Note: the PDK is modified. The flow below ran on ASAP7 with modified .lib files, in which the cells' delays, pin capacitances and power were randomly rescaled. The results are therefore not those of the original ASAP7. The other PDK files (.lef, .gds, wire RC) are unchanged.

==> src/rtl/mem_wb_stage.sv <==
// mem_wb_stage: memory-access stage followed by the MEM/WB pipeline register.
// Issues the data-cache request for loads and stores and holds it until dhit.
// Stalls the pipe while the access is outstanding, selects the writeback
// register and data, and tracks the sticky halt.
// Optional feature macro: MEM_PERF_CNT_EN builds saturating stall/access
// performance counters; without it both perf ports are tied to zero.
module mem_wb_stage #(
  parameter int WORD_W = 32,
  parameter int PERF_W = 32
) (
  input  logic              CLK,
  input  logic              nRST,
  input  logic              pipe_en,
  input  logic              in_valid,
  input  logic [WORD_W-1:0] in_instr,
  input  logic [WORD_W-1:0] in_alu,
  input  logic [WORD_W-1:0] in_store,
  input  logic [WORD_W-1:0] in_npc,
  input  logic              in_dREN,
  input  logic              in_dWEN,
  input  logic              in_RegWEN,
  input  logic              in_MemtoReg,
  input  logic [1:0]        in_Regdst,
  input  logic              in_jal,
  input  logic              in_halt,
  input  logic              dhit,
  input  logic [WORD_W-1:0] dmemload,
  output logic              dmemREN,
  output logic              dmemWEN,
  output logic [WORD_W-1:0] dmemaddr,
  output logic [WORD_W-1:0] dmemstore,
  output logic              mem_stall,
  output logic              wb_wen,
  output logic [4:0]        wb_wsel,
  output logic [WORD_W-1:0] wb_wdat,
  output logic              halt_out,
  output logic [PERF_W-1:0] perf_stall_cnt,
  output logic [PERF_W-1:0] perf_access_cnt
);

  typedef enum logic [1:0] {
    IDLE   = 2'd0,
    ACCESS = 2'd1,
    DONE   = 2'd2
  } state_t;

  state_t            state_q;
  logic              reqRen_q;
  logic              reqWen_q;
  logic [WORD_W-1:0] reqAddr_q;
  logic [WORD_W-1:0] reqStore_q;
  logic [WORD_W-1:0] loadBuf_q;

  logic              wbWen_q;
  logic [4:0]        wbWsel_q;
  logic [WORD_W-1:0] wbWdat_q;
  logic              halt_q;

  logic              wbWen_d;
  logic [4:0]        wbWsel_d;
  logic [WORD_W-1:0] wbWdat_d;

  logic              startReq;
  logic              memStall;
  logic              wbUpdate;
  logic              unusedInstrBits;

  // Only the register fields of the instruction word matter to this stage.
  assign unusedInstrBits = ^{in_instr[WORD_W-1:21], in_instr[10:0]};

  // A new access starts only from IDLE, for a real memory instruction, and
  // never once the core has halted. The stall covers the presentation cycle
  // plus every ACCESS cycle, and drops immediately while reset is held.
  assign startReq = nRST && (state_q == IDLE) && in_valid
                    && (in_dREN || in_dWEN) && !halt_q;
  assign memStall = startReq || (state_q == ACCESS);
  assign wbUpdate = pipe_en && !memStall;

  // Request FSM: latches the cache request on entry to ACCESS, captures the
  // load data on dhit and waits in DONE for the pipe to advance.
  always_ff @(posedge CLK or negedge nRST) begin
    if (!nRST) begin
      state_q    <= IDLE;
      reqRen_q   <= 1'b0;
      reqWen_q   <= 1'b0;
      reqAddr_q  <= '0;
      reqStore_q <= '0;
      loadBuf_q  <= '0;
    end else begin
      case (state_q)
        IDLE: begin
          if (startReq) begin
            state_q    <= ACCESS;
            reqRen_q   <= in_dREN && !in_dWEN;
            reqWen_q   <= in_dWEN;
            reqAddr_q  <= in_alu;
            reqStore_q <= in_store;
          end
        end
        ACCESS: begin
          if (dhit) begin
            state_q    <= DONE;
            loadBuf_q  <= dmemload;
            reqRen_q   <= 1'b0;
            reqWen_q   <= 1'b0;
            reqAddr_q  <= '0;
            reqStore_q <= '0;
          end
        end
        DONE: begin
          if (pipe_en) begin
            state_q <= IDLE;
          end
        end
        default: begin
          state_q <= IDLE;
        end
      endcase
    end
  end

  // Writeback selection: destination decode, data mux and write enable.
  // Bubbles produce an all-zero entry; $0 is never written.
  always_comb begin
    wbWsel_d = in_instr[20:16];
    wbWdat_d = in_alu;
    wbWen_d  = 1'b0;
    case (in_Regdst)
      2'b01:   wbWsel_d = in_instr[15:11];
      2'b10:   wbWsel_d = 5'd31;
      default: wbWsel_d = in_instr[20:16];
    endcase
    if (in_jal) begin
      wbWdat_d = in_npc;
    end else if (in_MemtoReg) begin
      wbWdat_d = loadBuf_q;
    end
    wbWen_d = in_RegWEN && (wbWsel_d != 5'd0) && !halt_q;
    if (!in_valid) begin
      wbWsel_d = 5'd0;
      wbWdat_d = '0;
      wbWen_d  = 1'b0;
    end
  end

  // MEM/WB latch and sticky halt: advance only when the pipe moves and no
  // access is outstanding.
  always_ff @(posedge CLK or negedge nRST) begin
    if (!nRST) begin
      wbWen_q  <= 1'b0;
      wbWsel_q <= 5'd0;
      wbWdat_q <= '0;
      halt_q   <= 1'b0;
    end else if (wbUpdate) begin
      wbWen_q  <= wbWen_d;
      wbWsel_q <= wbWsel_d;
      wbWdat_q <= wbWdat_d;
      if (in_valid && in_halt) begin
        halt_q <= 1'b1;
      end
    end
  end

  assign dmemREN   = reqRen_q;
  assign dmemWEN   = reqWen_q;
  assign dmemaddr  = reqAddr_q;
  assign dmemstore = reqStore_q;
  assign mem_stall = memStall;
  assign wb_wen    = wbWen_q;
  assign wb_wsel   = wbWsel_q;
  assign wb_wdat   = wbWdat_q;
  assign halt_out  = halt_q;

`ifdef MEM_PERF_CNT_EN
  localparam logic [PERF_W-1:0] PerfOne = PERF_W'(1);

  logic [PERF_W-1:0] stallCnt_q;
  logic [PERF_W-1:0] accessCnt_q;

  // Saturating counters: stall cycles and completed ACCESS->DONE transitions.
  always_ff @(posedge CLK or negedge nRST) begin
    if (!nRST) begin
      stallCnt_q  <= '0;
      accessCnt_q <= '0;
    end else begin
      if (memStall && (stallCnt_q != '1)) begin
        stallCnt_q <= stallCnt_q + PerfOne;
      end
      if ((state_q == ACCESS) && dhit && (accessCnt_q != '1)) begin
        accessCnt_q <= accessCnt_q + PerfOne;
      end
    end
  end

  assign perf_stall_cnt  = stallCnt_q;
  assign perf_access_cnt = accessCnt_q;
`else
  assign perf_stall_cnt  = '0;
  assign perf_access_cnt = '0;
`endif

endmodule

==> config.mk <==
export PLATFORM = asap7
export DESIGN_NAME = mem_wb_stage
export DESIGN_NICKNAME = d
export VERILOG_FILES = /design/src/rtl/mem_wb_stage.sv
export SDC_FILE = /design/constraint.sdc
export NUM_CORES = 1
export LEC_CHECK = 0
export BUFFER_PORTS_ARGS = -buffer_cell BUFx4_ASAP7_75t_R
export CAP_MARGIN = 20
export CORE_MARGIN = 0.75
export CORE_UTILIZATION = 50
export CORNER = WC
export DETAILED_ROUTE_END_ITERATION = 16
export PLACE_DENSITY = 0.83
export SYNTH_ARGS = -nofsm -noshare
export SYNTH_HDL_FRONTEND = slang
export SYNTH_SLANG_ARGS = --single-unit
export WC_NLDM_LIB_FILES = /design/modified/asap7sc7p5t_AO_RVT_SS_nldm_211120.lib /design/modified/asap7sc7p5t_INVBUF_RVT_SS_nldm_220122.lib /design/modified/asap7sc7p5t_OA_RVT_SS_nldm_211120.lib /design/modified/asap7sc7p5t_SIMPLE_RVT_SS_nldm_211120.lib /design/modified/asap7sc7p5t_SEQ_RVT_SS_nldm_220123.lib
==> constraint.sdc <==
# times in ps, capacitances in fF
create_clock -name CLK -period 440 [get_ports CLK]
set_input_delay 22 -clock CLK [delete_from_list [all_inputs] [get_ports CLK]]
set_output_delay 22 -clock CLK [all_outputs]
set_load 0.5 [all_outputs]
==> asap7_excerpts/config.mk <==
# Excerpt of asap7/config.mk
# A value set with ?= is a default, which the design's own settings replace.
export DONT_USE_CELLS          = *x1p*_ASAP7* *xp*_ASAP7*
export DONT_USE_CELLS          += SDF* ICG*
export IO_PLACER_H             ?= M4
export IO_PLACER_V             ?= M5
export PLACE_DENSITY ?= 0.60
export MIN_ROUTING_LAYER       ?= M2
export MIN_CLK_ROUTING_LAYER   ?= M4
export MAX_ROUTING_LAYER       ?= M7
==> asap7_excerpts/tech.lef <==
# Excerpt of asap7/lef/asap7_tech_1x_201209.lef
LAYER M1
  TYPE ROUTING ;
  DIRECTION VERTICAL ;
  PITCH 0.036 ;
  WIDTH 0.018 ;
END M1
LAYER M2
  TYPE ROUTING ;
  DIRECTION HORIZONTAL ;
  WIDTH 0.018 ;
  PITCH 0.045 0.036 ;
END M2
LAYER M3
  TYPE ROUTING ;
  DIRECTION VERTICAL ;
  PITCH 0.036 ;
  WIDTH 0.018 ;
END M3
LAYER M4
  TYPE ROUTING ;
  DIRECTION HORIZONTAL ;
  PITCH 0.048 ;
  WIDTH 0.024 ;
END M4
LAYER M5
  TYPE ROUTING ;
  DIRECTION VERTICAL ;
  PITCH 0.048 ;
  WIDTH 0.024 ;
END M5
LAYER M6
  TYPE ROUTING ;
  DIRECTION HORIZONTAL ;
  PITCH 0.064 ;
  WIDTH 0.032 ;
END M6
LAYER M7
  TYPE ROUTING ;
  DIRECTION VERTICAL ;
  PITCH 0.064 ;
  WIDTH 0.032 ;
  TYPE ROUTING ;
  DIRECTION VERTICAL ;
END M7
# Excerpt of asap7/lef/asap7sc7p5t_28_R_1x_220121a.lef
SITE asap7sc7p5t
  CLASS CORE ;
  SIZE 0.054 BY 0.270 ;
END asap7sc7p5t
==> asap7_excerpts/setRC.tcl <==
# Excerpt of asap7/setRC.tcl
# kohm/um and fF/um, for estimates until the routed wires are extracted.
set_layer_rc -layer M2 -resistance 4.62311E-02 -capacitance 1.84542E-01
set_layer_rc -layer M3 -resistance 3.63251E-02 -capacitance 1.53955E-01
set_layer_rc -layer M4 -resistance 2.03083E-02 -capacitance 1.89434E-01
set_layer_rc -layer M5 -resistance 1.93005E-02 -capacitance 1.71593E-01
set_layer_rc -layer M6 -resistance 1.18619E-02 -capacitance 1.76146E-01
set_layer_rc -layer M7 -resistance 1.25311E-02 -capacitance 1.47030E-01
set_wire_rc -signal -resistance 3.23151E-02 -capacitance 1.73323E-01
set_wire_rc -clock -resistance 5.13971E-02 -capacitance 1.44549E-01
==> asap7_excerpts/modified/cells.lib <==
/* Modified .lib (not the original ASAP7 values) */
/* An excerpt, not the whole library; the values are the modified ones that the flow read. It holds,
   for a selection of cell families, the type with the most instances after synthesis (run 1). Some
   cells of the worst setup path after layout (run 1) are included. Delay tables are given for some
   arcs of that path, cut to the rows and columns near its slews and loads. Of an arc's conditions,
   only those that set its delay on the path are kept. Further tables are examples, with their first
   few index points only. All files have the units and conditions of the first. Everything else is
   left out. */
/* /design/modified/asap7sc7p5t_AO_RVT_SS_nldm_211120.lib (modified) */
library (asap7sc7p5t_AO_RVT_SS_nldm_211120) {
  delay_model : table_lookup;
  capacitive_load_unit (1,ff);
  leakage_power_unit : "1pW";
  time_unit : "1ps";
  voltage_unit : "1V";
  nom_voltage : 0.63;
  lu_table_template (delay_template_7x7_x1) {
    variable_1 : input_net_transition;
    variable_2 : total_output_net_capacitance;
  }
  cell (AO21x1_ASAP7_75t_R) {
    area : 0.08748;
    leakage_power () {
      value : 1340.28;
    }
    pin (Y) {
      direction : output;
      function : "(A1 * A2) + (B)";
      max_capacitance : 46.08;
      timing () {
        related_pin : "A1";
        timing_sense : positive_unate;
        timing_type : combinational;
        cell_rise (delay_template_7x7_x1) {
          index_1 ("5, 10");
          index_2 ("0.72, 1.44");
          values ( \
            "19.1337, 23.2052", \
            "20.1128, 24.1868" \
          );
        }
      }
    }
    pin (A1) {
      direction : input;
      capacitance : 0.463055;
      rise_capacitance : 0.463055;
      fall_capacitance : 0.456354;
    }
    pin (A2) {
      direction : input;
      capacitance : 0.475427;
      rise_capacitance : 0.475213;
      fall_capacitance : 0.475427;
    }
    pin (B) {
      direction : input;
      capacitance : 0.476227;
      rise_capacitance : 0.472807;
      fall_capacitance : 0.476227;
    }
  }
}
/* /design/modified/asap7sc7p5t_INVBUF_RVT_SS_nldm_220122.lib (modified) */
library (asap7sc7p5t_INVBUF_RVT_SS_nldm_211120) {
  lu_table_template (delay_template_7x7_x1) {
    variable_1 : input_net_transition;
    variable_2 : total_output_net_capacitance;
  }
  power_lut_template (power_template_7x7_x1) {
    variable_1 : input_transition_time;
    variable_2 : total_output_net_capacitance;
  }
  cell (BUFx2_ASAP7_75t_R) {
    area : 0.0729;
    leakage_power () {
      value : 999.527;
    }
    pin (Y) {
      direction : output;
      function : "A";
      max_capacitance : 92.16;
      internal_power () {
        related_pin : "A";
        rise_power (power_template_7x7_x1) {
          index_1 ("5, 10, 20");
          index_2 ("1.44, 2.88");
          values ( \
            "0.119133, 0.124559", \
            "0.117486, 0.12273", \
            "0.113862, 0.118306" \
          );
        }
      }
    }
    pin (A) {
      direction : input;
      capacitance : 0.37481;
      rise_capacitance : 0.37481;
      fall_capacitance : 0.374718;
    }
  }
  cell (BUFx6f_ASAP7_75t_R) {
    area : 0.1458;
    pin (Y) {
      direction : output;
      function : "A";
      max_capacitance : 184.32;
      timing () {
        related_pin : "A";
        timing_sense : positive_unate;
        timing_type : combinational;
        cell_fall (delay_template_7x7_x1) {
          index_1 ("20, 40");
          index_2 ("23.04, 46.08");
          values ( \
            "43.05, 60.1933", \
            "49.2045, 66.3438" \
          );
        }
      }
    }
    pin (A) {
      direction : input;
      capacitance : 0.828238;
      rise_capacitance : 0.828238;
      fall_capacitance : 0.827335;
    }
  }
  cell (INVx1_ASAP7_75t_R) {
    area : 0.04374;
    leakage_power () {
      value : 289.935;
    }
    pin (Y) {
      direction : output;
      function : "!A";
      max_capacitance : 46.08;
      timing () {
        related_pin : "A";
        timing_sense : negative_unate;
        timing_type : combinational;
        cell_rise (delay_template_7x7_x1) {
          index_1 ("5, 10");
          index_2 ("0.72, 1.44");
          values ( \
            "7.84946, 11.5524", \
            "9.24735, 12.9758" \
          );
        }
      }
    }
    pin (A) {
      direction : input;
      capacitance : 0.439862;
      rise_capacitance : 0.439862;
      fall_capacitance : 0.439365;
    }
  }
}
/* /design/modified/asap7sc7p5t_OA_RVT_SS_nldm_211120.lib (modified) */
library (asap7sc7p5t_OA_RVT_SS_nldm_211120) {
  lu_table_template (delay_template_7x7_x1) {
    variable_1 : input_net_transition;
    variable_2 : total_output_net_capacitance;
  }
  cell (OA211x2_ASAP7_75t_R) {
    area : 0.11664;
    leakage_power () {
      value : 1077.47;
    }
    pin (Y) {
      direction : output;
      function : "(A1 * B * C) + (A2 * B * C)";
      max_capacitance : 92.16;
      timing () {
        related_pin : "B";
        timing_sense : positive_unate;
        timing_type : combinational;
        when : "(A1 * A2 * C)";
        cell_fall (delay_template_7x7_x1) {
          index_1 ("20, 40");
          index_2 ("1.44, 2.88");
          values ( \
            "61.6015, 68.2598", \
            "69.1176, 75.7714" \
          );
        }
      }
    }
    pin (A1) {
      direction : input;
      capacitance : 0.316763;
      rise_capacitance : 0.315038;
      fall_capacitance : 0.316763;
    }
    pin (A2) {
      direction : input;
      capacitance : 0.336982;
      rise_capacitance : 0.336982;
      fall_capacitance : 0.336667;
    }
    pin (B) {
      direction : input;
      capacitance : 0.255459;
      rise_capacitance : 0.255459;
      fall_capacitance : 0.251954;
    }
    pin (C) {
      direction : input;
      capacitance : 0.262609;
      rise_capacitance : 0.262609;
      fall_capacitance : 0.257788;
    }
  }
}
/* /design/modified/asap7sc7p5t_SIMPLE_RVT_SS_nldm_211120.lib (modified) */
library (asap7sc7p5t_SIMPLE_RVT_SS_nldm_211120) {
  lu_table_template (delay_template_7x7_x1) {
    variable_1 : input_net_transition;
    variable_2 : total_output_net_capacitance;
  }
  power_lut_template (power_template_7x7_x1) {
    variable_1 : input_transition_time;
    variable_2 : total_output_net_capacitance;
  }
  cell (AND2x2_ASAP7_75t_R) {
    area : 0.08748;
    leakage_power () {
      value : 1535.75;
    }
    pin (Y) {
      direction : output;
      function : "(A * B)";
      max_capacitance : 92.16;
      internal_power () {
        related_pin : "B";
        rise_power (power_template_7x7_x1) {
          index_1 ("5, 10");
          index_2 ("1.44, 2.88");
          values ( \
            "0.116632, 0.121714", \
            "0.115206, 0.119951" \
          );
        }
      }
    }
    pin (A) {
      direction : input;
      capacitance : 0.366947;
      rise_capacitance : 0.366947;
      fall_capacitance : 0.358466;
    }
    pin (B) {
      direction : input;
      capacitance : 0.402118;
      rise_capacitance : 0.401708;
      fall_capacitance : 0.402118;
    }
  }
  cell (AND4x1_ASAP7_75t_R) {
    area : 0.10206;
    pin (Y) {
      direction : output;
      function : "(A * B * C * D)";
      max_capacitance : 46.08;
      timing () {
        related_pin : "D";
        timing_sense : positive_unate;
        timing_type : combinational;
        cell_fall (delay_template_7x7_x1) {
          index_1 ("20, 40");
          index_2 ("1.44, 2.88, 5.76, 11.52");
          values ( \
            "24.0397, 29.4838, 39.8812, 60.3555", \
            "28.9665, 34.416, 44.8204, 65.2886" \
          );
        }
      }
    }
    pin (A) {
      direction : input;
      capacitance : 0.45351;
      rise_capacitance : 0.45297;
      fall_capacitance : 0.45351;
    }
    pin (B) {
      direction : input;
      capacitance : 0.418972;
      rise_capacitance : 0.418972;
      fall_capacitance : 0.411748;
    }
    pin (C) {
      direction : input;
      capacitance : 0.415993;
      rise_capacitance : 0.415993;
      fall_capacitance : 0.407514;
    }
    pin (D) {
      direction : input;
      capacitance : 0.431714;
      rise_capacitance : 0.431714;
      fall_capacitance : 0.422138;
    }
  }
  cell (NOR2x1_ASAP7_75t_R) {
    area : 0.08748;
    leakage_power () {
      value : 595.113;
    }
    pin (Y) {
      direction : output;
      function : "(!A * !B)";
      max_capacitance : 46.08;
      timing () {
        related_pin : "A";
        timing_sense : negative_unate;
        timing_type : combinational;
        cell_rise (delay_template_7x7_x1) {
          index_1 ("5, 10, 20");
          index_2 ("0.72, 1.44, 2.88");
          values ( \
            "14.9208, 19.8964, 29.739", \
            "16.6672, 21.6797, 31.5628", \
            "19.6904, 24.7403, 34.6835" \
          );
        }
      }
    }
    pin (A) {
      direction : input;
      capacitance : 0.761566;
      rise_capacitance : 0.739605;
      fall_capacitance : 0.761566;
    }
    pin (B) {
      direction : input;
      capacitance : 0.77408;
      rise_capacitance : 0.77408;
      fall_capacitance : 0.772684;
    }
  }
  cell (OR2x2_ASAP7_75t_R) {
    area : 0.08748;
    pin (Y) {
      direction : output;
      function : "(A) + (B)";
      max_capacitance : 92.16;
      timing () {
        related_pin : "A";
        timing_sense : positive_unate;
        timing_type : combinational;
        cell_fall (delay_template_7x7_x1) {
          index_1 ("40, 80, 160");
          index_2 ("1.44, 2.88");
          values ( \
            "30.5555, 34.1464", \
            "35.9518, 39.7394", \
            "43.0731, 47.0339" \
          );
        }
      }
    }
    pin (A) {
      direction : input;
      capacitance : 0.387888;
      rise_capacitance : 0.381007;
      fall_capacitance : 0.387888;
    }
    pin (B) {
      direction : input;
      capacitance : 0.399193;
      rise_capacitance : 0.399193;
      fall_capacitance : 0.398368;
    }
  }
  cell (OR3x1_ASAP7_75t_R) {
    area : 0.08748;
    leakage_power () {
      value : 697.009;
    }
    pin (Y) {
      direction : output;
      function : "(A) + (B) + (C)";
      max_capacitance : 46.08;
    }
    pin (A) {
      direction : input;
      capacitance : 0.450327;
      rise_capacitance : 0.450327;
      fall_capacitance : 0.44972;
    }
    pin (B) {
      direction : input;
      capacitance : 0.41894;
      rise_capacitance : 0.413533;
      fall_capacitance : 0.41894;
    }
    pin (C) {
      direction : input;
      capacitance : 0.419368;
      rise_capacitance : 0.412042;
      fall_capacitance : 0.419368;
    }
  }
  cell (TIEHIx1_ASAP7_75t_R) {
    area : 0.04374;
    leakage_power () {
      value : 0.86896;
    }
    pin (H) {
      direction : output;
      function : "1";
    }
  }
}
/* /design/modified/asap7sc7p5t_SEQ_RVT_SS_nldm_220123.lib (modified) */
library (asap7sc7p5t_SEQ_RVT_SS_nldm_220123) {
  lu_table_template (delay_template_7x7) {
    variable_1 : input_net_transition;
    variable_2 : total_output_net_capacitance;
  }
  power_lut_template (passive_power_template_7x1) {
    variable_1 : input_transition_time;
  }
  cell (DFFASRHQNx1_ASAP7_75t_R) {
    area : 0.37908;
    leakage_power () {
      value : 2242.46;
    }
    pin (QN) {
      direction : output;
      function : "IQN";
      max_capacitance : 46.08;
      timing () {
        related_pin : "CLK";
        timing_sense : non_unate;
        timing_type : rising_edge;
        cell_fall (delay_template_7x7) {
          index_1 ("10, 20");
          index_2 ("1.44, 2.88");
          values ( \
            "63.1706, 72.9675", \
            "65.7085, 75.5088" \
          );
        }
      }
    }
    pin (CLK) {
      direction : input;
      capacitance : 0.368885;
      rise_capacitance : 0.368885;
      fall_capacitance : 0.368387;
      internal_power () {
        when : "(!D * !RESETN * !SETN * !QN)";
        rise_power (passive_power_template_7x1) {
          index_1 ("5, 10");
          values ( \
            "0.314157, 0.31183" \
          );
        }
      }
    }
    pin (D) {
      direction : input;
      capacitance : 0.448639;
      rise_capacitance : 0.448639;
      fall_capacitance : 0.443439;
    }
    pin (RESETN) {
      direction : input;
      capacitance : 0.598421;
      rise_capacitance : 0.598421;
      fall_capacitance : 0.595906;
    }
    pin (SETN) {
      direction : input;
      capacitance : 0.872448;
      rise_capacitance : 0.872448;
      fall_capacitance : 0.872015;
    }
    ff (IQN,IQNN) {
      clear : "!SETN";
      clocked_on : "CLK";
      next_state : "!D";
      preset : "!RESETN";
    }
  }
}
The following results are with the modified .lib, not the original.
# [The excerpt's cells in the synthesized netlist (run 1)]
[synth_cell_usage] lib_cell="DFFASRHQNx1" count=139 area_um2=52.692
[synth_cell_usage] lib_cell="INVx1" count=114 area_um2=4.986
[synth_cell_usage] lib_cell="BUFx2" count=103 area_um2=7.509
[synth_cell_usage] lib_cell="AND2x2" count=71 area_um2=6.211
[synth_cell_usage] lib_cell="AO21x1" count=67 area_um2=5.861
[synth_cell_usage] lib_cell="NOR2x1" count=66 area_um2=5.774
[synth_cell_usage] lib_cell="OA211x2" count=33 area_um2=3.849
[synth_cell_usage] lib_cell="OR3x1" count=33 area_um2=2.887
[synth_cell_usage] lib_cell="BUFx6f" count=4 area_um2=0.583
[synth_cell_usage] lib_cell="AND4x1" count=2 area_um2=0.204
[synth_cell_usage] lib_cell="OR2x2" count=2 area_um2=0.175
[synth_cell_usage] lib_cell="TIEHIx1" count=1 area_um2=0.044
[synth_cell_usage] lib_cell="types not in the excerpt (10)" count=96 area_um2=11.824
[synth_cell_usage] lib_cell="total" count=731 area_um2=102.599

# [Cell delays on the worst setup path of the routed design (run 1)]
# Loads are pin plus wire capacitance. Wire resistance can move a delay away from a plain table lookup.
[layout_path_start] kind="reg2out" launch_clock_arrival_ps=95.0
[layout_arcs] lib_cell="DFFASRHQNx1" arc="CLK to QN" edge_in_out="rise to fall" input_wire_delay_ps=0.0 in_slew_ps=17.8 fanout=3 load_cap_fF=2.61 cell_delay_ps=73.0 t_out_ps=168.0
[layout_arcs] lib_cell="OA211x2" arc="B to Y" edge_in_out="fall to fall" input_wire_delay_ps=0.4 in_slew_ps=39.9 fanout=1 load_cap_fF=0.48 cell_delay_ps=64.6 t_out_ps=233.1
[layout_arcs] lib_cell="AND4x1" arc="D to Y" edge_in_out="fall to fall" input_wire_delay_ps=0.0 in_slew_ps=20.8 fanout=5 load_cap_fF=4.20 cell_delay_ps=34.3 t_out_ps=267.3
[layout_arcs] lib_cell="BUFx6f" arc="A to Y" edge_in_out="fall to fall" input_wire_delay_ps=0.3 in_slew_ps=35.8 fanout=47 load_cap_fF=25.47 cell_delay_ps=43.8 t_out_ps=311.5
[layout_arcs] lib_cell="OR2x2" arc="A to Y" edge_in_out="fall to fall" input_wire_delay_ps=8.1 in_slew_ps=56.5 fanout=1 load_cap_fF=0.42 cell_delay_ps=30.2 t_out_ps=349.8
[layout_arcs] lib_cell="BUFx4" arc="A to Y" edge_in_out="fall to fall" input_wire_delay_ps=0.0 in_slew_ps=9.3 fanout=1 load_cap_fF=1.25 cell_delay_ps=34.2 t_out_ps=384.0
[layout_path_end] arrival_time_ps=384.2 t_required_ps=418.0 slack_ps=33.8

The following results are with the modified .lib, not the original.
==> metrics.cfg, run 1 <==
[run_status]
outcome = finished clean

[placement]
dp_hpwl_um = 1830
port_buffers = 256
dp_cells = 1194
finalWeightedCongestion = 0.565
dpl_cell_area_um2 = 134

[drt]
wl_per_cell_um = 1.96
wirelength_um = 2800
vias_per_cell = 6.25
drc_errors = 0
drtIter0Drc = 201
drt_pass1_iterations = 4
drtAntennaViolNets = 0
via_count = 8938

[yosys]
synth.distinct_cells = 22
synth_warnings = 1
synth_seq_cells = 139
seq_area_frac_synth_pct = 51.4
syn_inst = 731
avgSynthCellArea_um2 = 0.140
synth_area_um2 = 103

[cells_and_area]
area_growth_pct = 50.9
seq_area_um2 = 52.7
final_area_um2 = 155
multi_input_comb_area_um2 = 36.4
fin_cells = 1431
antennaDiodeCount = 0
drive_gt1_share_pct = 47.3
nNetsFinal = 1487
nFillCells = 936

[global_routing]
grt_util_m4_pct = 4.69
grt_pass1_vias = 8793
m2_usage_pct = 28.2
grt.busiest_layer = M3
use_m3_pct = 29.5
grt_remaining_overflow = 0
grt_pass1_wl_um = 4340
grt_usage_pct = 13.8
grt_max_degree = 74

[cts]
htreeDepth = 4
cts_resized = 0
cts_buffers = 17
clkTransAtPathRegs_ps = 19
clock-sinks = 139
cts_root_buf = BUFx4
clockBufferDepth = 2
clk_latency_ps = 97
cts_tree = done

[timing]
final.setup.tns_ps = 0
worst_hold_slack_ps = 7.35
fmax_mhz = 2460
fin_crit_sh_pct = 92.3
post-route-min-period_ps = 406
skew_ps = 5.95
slew_violations = 0
report.final.hold_viol_count = 0
worst_pin_slew_ps = 205
setup_viol = 0
rsz0062_at_grt = no
slew_headroom_pct = 35.9

[power]
p_leak_nw = 946
power.total_mw = 1.31
power_density_nw_per_um2 = 8450
ir_drop_uv = 3300

[setup_path]
path_class = flip-flop to output port
ff2ff_path_depth = 8
crit_path_max_incr_delay_ps = 73
critPathCaptureType = output port
cp.required_ps = 418
arrival_ps = 384
crit_chain = OA211x2 > AND4x1 > BUFx6f > OR2x2 > BUFx4
crit_path_start_kind = flip-flop
slowest_stage = DFFASRHQNx1
critPathMaxFanout = 47

[floorplanning]
ios = 343
dieWidth_um = 15.8
rows = 52
core_um2 = 201
fp.dieH_um = 15.8
dieArea_um2 = 250
initial_core_util_pct = 51.1

[hold_path]
whs_path_depth = 5
hp-class = input pin to flip-flop

[flow_run]
max_cap_violations = 0

==> cells by family after synthesis <==
logic type / count (synthesis) / synth area share, %
other: 2 / 0.0853
AO/OA/AOI/OAI: 182 / 19.7
buffers and inverters: 225 / 13.1
AND/OR/NAND/NOR: 183 / 15.7
flip-flops: 139 / 51.4
==> flip-flops by register name (all words and copies together) (netlist names), 2 cells and up <==
name       flops
state_q        2
dmemstore     32
loadBuf_q     32
wb_wdat       32
dmemaddr      32
wb_wsel        5
==> cell usage after synthesis <==
cell type	number	share of area (%)
OR5x1	1	0.11
TIELOx1	1	0.043
TIEHIx1	1	0.043
DFFASRHQNx1	139	51
OA22x2	5	0.71
OAI21x1	1	0.11
BUFx6f	4	0.57
OR3x1	33	2.8
AND2x2	71	6.1
NOR3x1	1	0.16
AND4x1	2	0.20
BUFx2	103	7.3
NOR2x1	66	5.6
AND3x1	6	0.51
OA211x2	33	3.8
INVx1	114	4.9
AO21x1	67	5.7
OR4x1	1	0.099
OR2x2	2	0.17
BUFx3	4	0.34
AO21x2	10	0.99
AO22x1	66	8.4
==> where the power goes <==
group	switching [mW]	total, mW	internal [mW]
clock network	0.107	0.257	0.150
logic	0.135	0.407	0.271
registers	0.0445	0.644	0.599
==> per-layer routing <==
metal | wire length (um) | share of wire [%]
M2 | 842 | 30
M3 | 1410 | 50
M4 | 359 | 13
M5 | 186 | 6.6
M6 | 0 | 0
M7 | 0 | 0
==> through the flow <==
step	setup WS, ps	util [%]
floorplan	133	-
global placement	105	66.7
detailed placement	102	66.7
CTS	36.2	77.0
global route	19.8	77.1
finish	33.8	77.1
==> timing repair <==
item                                   4_1_cts  5_1_grt
hold buffers                               204        1
setup endpoints to repair                    0        0
endpoints found under the hold margin      168        1
setup buffers                                0        0
==> worst paths after layout <==
check                        startpoint       endpoint  slack (ps)
min reg2reg                dmemaddr[29]   dmemaddr[29]          67
min in group asynchronous          nRST  loadBuf_q[12]          12
max reg2reg                    halt_out        dmemREN          56
max in group asynchronous          nRST    wb_wdat[20]         259
max                            halt_out      mem_stall          34
min                                dhit     state_q[0]           7
==> critical path, delay by kind of cell (launching register included) <==
| family | cells | cell delay (ps) |
|---|---|---|
| buffers and inverters | 2 | 78 |
| DFF | 1 | 73 |
| AOI/OAI and AO/OA | 1 | 65 |
| and+or+nand+nor | 2 | 64 |
==> layout make-up <==
cell class	instances	area share (%)
flip-flops and latches	139	34.0
repair buffers	474	27.8
multi-input cells	365	23.5
tie cells	203	5.74
inverters	114	3.23
clock buffers	22	2.90
well taps	104	1.96
clock inverters	10	0.885
==> cells in the final DEF, fill, tap and decap left out, types with 13 or more instances in the layout <==
cell type	synthesis	layout
AND2x2	71	71
AO21x1	67	67
AO22x1	66	66
BUFx10	0	16
BUFx2	103	206
BUFx4	0	257
BUFx6f	4	13
DFFASRHQNx1	139	139
INVx1	114	113
NOR2x1	66	66
OA211x2	33	33
OR3x1	33	33
TIEHIx1	1	139
TIELOx1	1	64
(Power assumes the default switching activity.)
==> inputs of run 2 (changes only) <==
--- a/config.mk
+++ b/config.mk
@@ -5,13 +5,16 @@
 export SDC_FILE = /design/constraint.sdc
 export NUM_CORES = 1
 export LEC_CHECK = 0
+export ABC_CLOCK_PERIOD_IN_PS = 440
 export BUFFER_PORTS_ARGS = -buffer_cell BUFx4_ASAP7_75t_R
 export CAP_MARGIN = 20
 export CORE_MARGIN = 0.75
 export CORE_UTILIZATION = 50
 export CORNER = WC
 export DETAILED_ROUTE_END_ITERATION = 16
+export MAX_ROUTING_LAYER = M5
 export PLACE_DENSITY = 0.83
+export RECOVER_POWER = 25
 export SYNTH_ARGS = -nofsm -noshare
 export SYNTH_HDL_FRONTEND = slang
 export SYNTH_SLANG_ARGS = --single-unit
The following results are with the modified .lib, not the original.
==> run 2 against run 1 <==
Net effect:
- the run now ends with max-slew violations unresolved
- clock-buffer cell count is the same
- final cell count unchanged
- combinational power about the same
- sequential power hardly changed
- clock skew is 0.15 ps higher
- critical path depth unchanged
- core utilization grew 0.30 points
==> metrics.cfg, run 2 (synthesized netlist as in run 1, its figures left out) <==
[timing]
rsz0062_at_grt = no
slew_headroom_pct = -16.0  ; -52 points
worst_pin_slew_ps = 371  ; +166 ps
fmax_mhz = 2480  ; +0.84%
final.setup.tns_ps = 0  ; unchanged
post-route-min-period_ps = 403  ; -3.37 ps
worst_hold_slack_ps = 6.37  ; -0.979 ps
report.final.hold_viol_count = 0  ; unchanged
slew_violations = 68  ; +68
setup_viol = 0  ; unchanged
skew_ps = 6.11  ; +0.155 ps
fin_crit_sh_pct = 91.5  ; -0.77 points

[global_routing]
grt_remaining_overflow = 0  ; unchanged
grt_max_degree = 74  ; unchanged
grt.busiest_layer = M3
grt_pass1_vias = 8680  ; -1.3%
use_m3_pct = 28.1  ; -1.4 points
grt_pass1_wl_um = 4310  ; -0.83%
m2_usage_pct = 28.1  ; -0.11 points
grt_util_m4_pct = 5.04  ; +0.35 points
grt_usage_pct = 17.8  ; +4.1 points

[drt]
drtIter0Drc = 200  ; -0.50%
vias_per_cell = 6.22  ; -0.44%
drc_errors = 0  ; unchanged
drtAntennaViolNets = 0  ; unchanged
drt_pass1_iterations = 3  ; -1
wirelength_um = 2760  ; -1.5%
via_count = 8899  ; -0.44%
wl_per_cell_um = 1.93  ; -1.5%

[floorplanning]
initial_core_util_pct = 51.1  ; unchanged
dieWidth_um = 15.8  ; unchanged
fp.dieH_um = 15.8  ; unchanged
core_um2 = 201  ; unchanged
dieArea_um2 = 250  ; unchanged
ios = 343  ; unchanged
rows = 52  ; unchanged

[cells_and_area]
mostFrequentLayoutCells = BUFx4 (257), BUFx2 (206), DFFASRHQNx1 (139), TIEHIx1 (139), INVx1 (113)
area_growth_pct = 51.5
layout_commonest_cell = BUFx4
fin_cells = 1431  ; unchanged
antennaDiodeCount = 0  ; unchanged
nNetsFinal = 1487  ; unchanged
drive_gt1_share_pct = 47.4  ; +0.075 points

[placement]
port_buffers = 256  ; unchanged
finalWeightedCongestion = 0.603  ; +6.7%
dp_hpwl_um = 1820  ; -0.55%
dp_cells = 1194  ; unchanged

[cts]
clock-sinks = 139  ; unchanged
clk_latency_ps = 98  ; about the same
htreeDepth = 4  ; unchanged
cts_tree = done
cts_buffers = 17  ; unchanged
clockBufferDepth = 2  ; unchanged
postCtsSetupRepairBufs = 0  ; unchanged
cts_root_buf = BUFx4
clkTransAtPathRegs_ps = 18  ; about the same

[setup_path]
crit_path_start_kind = flip-flop
arrival_ps = 381  ; -3 ps
critPathMaxFanout = 47  ; unchanged
path_class = flip-flop to output port
slowest_stage = DFFASRHQNx1
crit_chain = OA211x2 > AND4x2 > BUFx6f > OR2x2 > BUFx4
cp.required_ps = 418  ; about the same
critPathCaptureType = output port
ff2ff_path_depth = 8  ; unchanged
crit_path_max_incr_delay_ps = 65  ; -8 ps

[flow_run]
max_cap_violations = 0  ; unchanged

[hold_path]
hp-class = input pin to flip-flop
whs_path_depth = 5  ; unchanged

[run_status]
violations = max-slew violations
outcome = complete, but fails checks

[power]
p_leak_nw = 945  ; about the same
power_density_nw_per_um2 = 8430  ; -0.16%
ir_drop_uv = 3490  ; +5.9%

run 2: per-layer routing:
metal	vias to the layer above	wire length, um
M1	3275	-
M5	0	214
M2	4624	831
M6	0	0
M4	221	366
M3	779	1350
M7	-	0
run 2: worst max-delay path: cells and delay by family, from the launching register on:
kind                   cells  cell delay (ps)
buffers and inverters      2               79
AND/OR/NAND/NOR            2               90
AO/OA/AOI/OAI              1               46
flip-flops                 1               65
run 2: cell type report:
| class | count | area (um2) |
|---|---|---|
| multi-input combinational | 365 | 36.4 |
| fill | 847 | 45.5 |
| tie | 203 | 8.88 |
| clock buffer | 22 | 4.39 |
| timing repair buffer | 474 | 42.8 |
| sequential | 139 | 52.7 |
| clock inverter | 10 | 2.20 |
| tap | 104 | 3.03 |
| inverter | 114 | 5.00 |
run 2: what timing repair did:
item,in CTS,in global routing
hold buffers,205,0
endpoints found under the hold margin,168,0
setup endpoints to repair,0,1
gates resized for setup,0,1
run 2: path summary, 6_finish.rpt:
kind | endpoint | start | slack (ps)
setup reg to reg | dmemREN | halt_out | 53
hold reg to reg | dmemaddr[28] | dmemaddr[28] | 68
hold / removal | state_q[0] | dhit | 6
max in group asynchronous | wb_wdat[20] | nRST | 96
setup / recovery | mem_stall | halt_out | 37
min in group asynchronous | dmemaddr[14] | nRST | 82
run 2: through the flow:
step | utilization (%) | total power [mW] | cell area [um2] | setup slack, ps
global route | 77.4 | 1.35 | 155 | 18.9
finish | 77.4 | 1.31 | 155 | 37.2
global placement | 66.7 | 1.02 | 134 | 87.4
floorplan | - | 0.869 | 111 | 133
detailed placement | 66.7 | 1.02 | 134 | 80.2
CTS | 77.4 | 1.30 | 156 | 14.3
run 2: power breakdown:
part / internal, mW / switching (mW)
sequential: 0.599 / 0.0431
combinational: 0.270 / 0.135
clock: 0.149 / 0.113
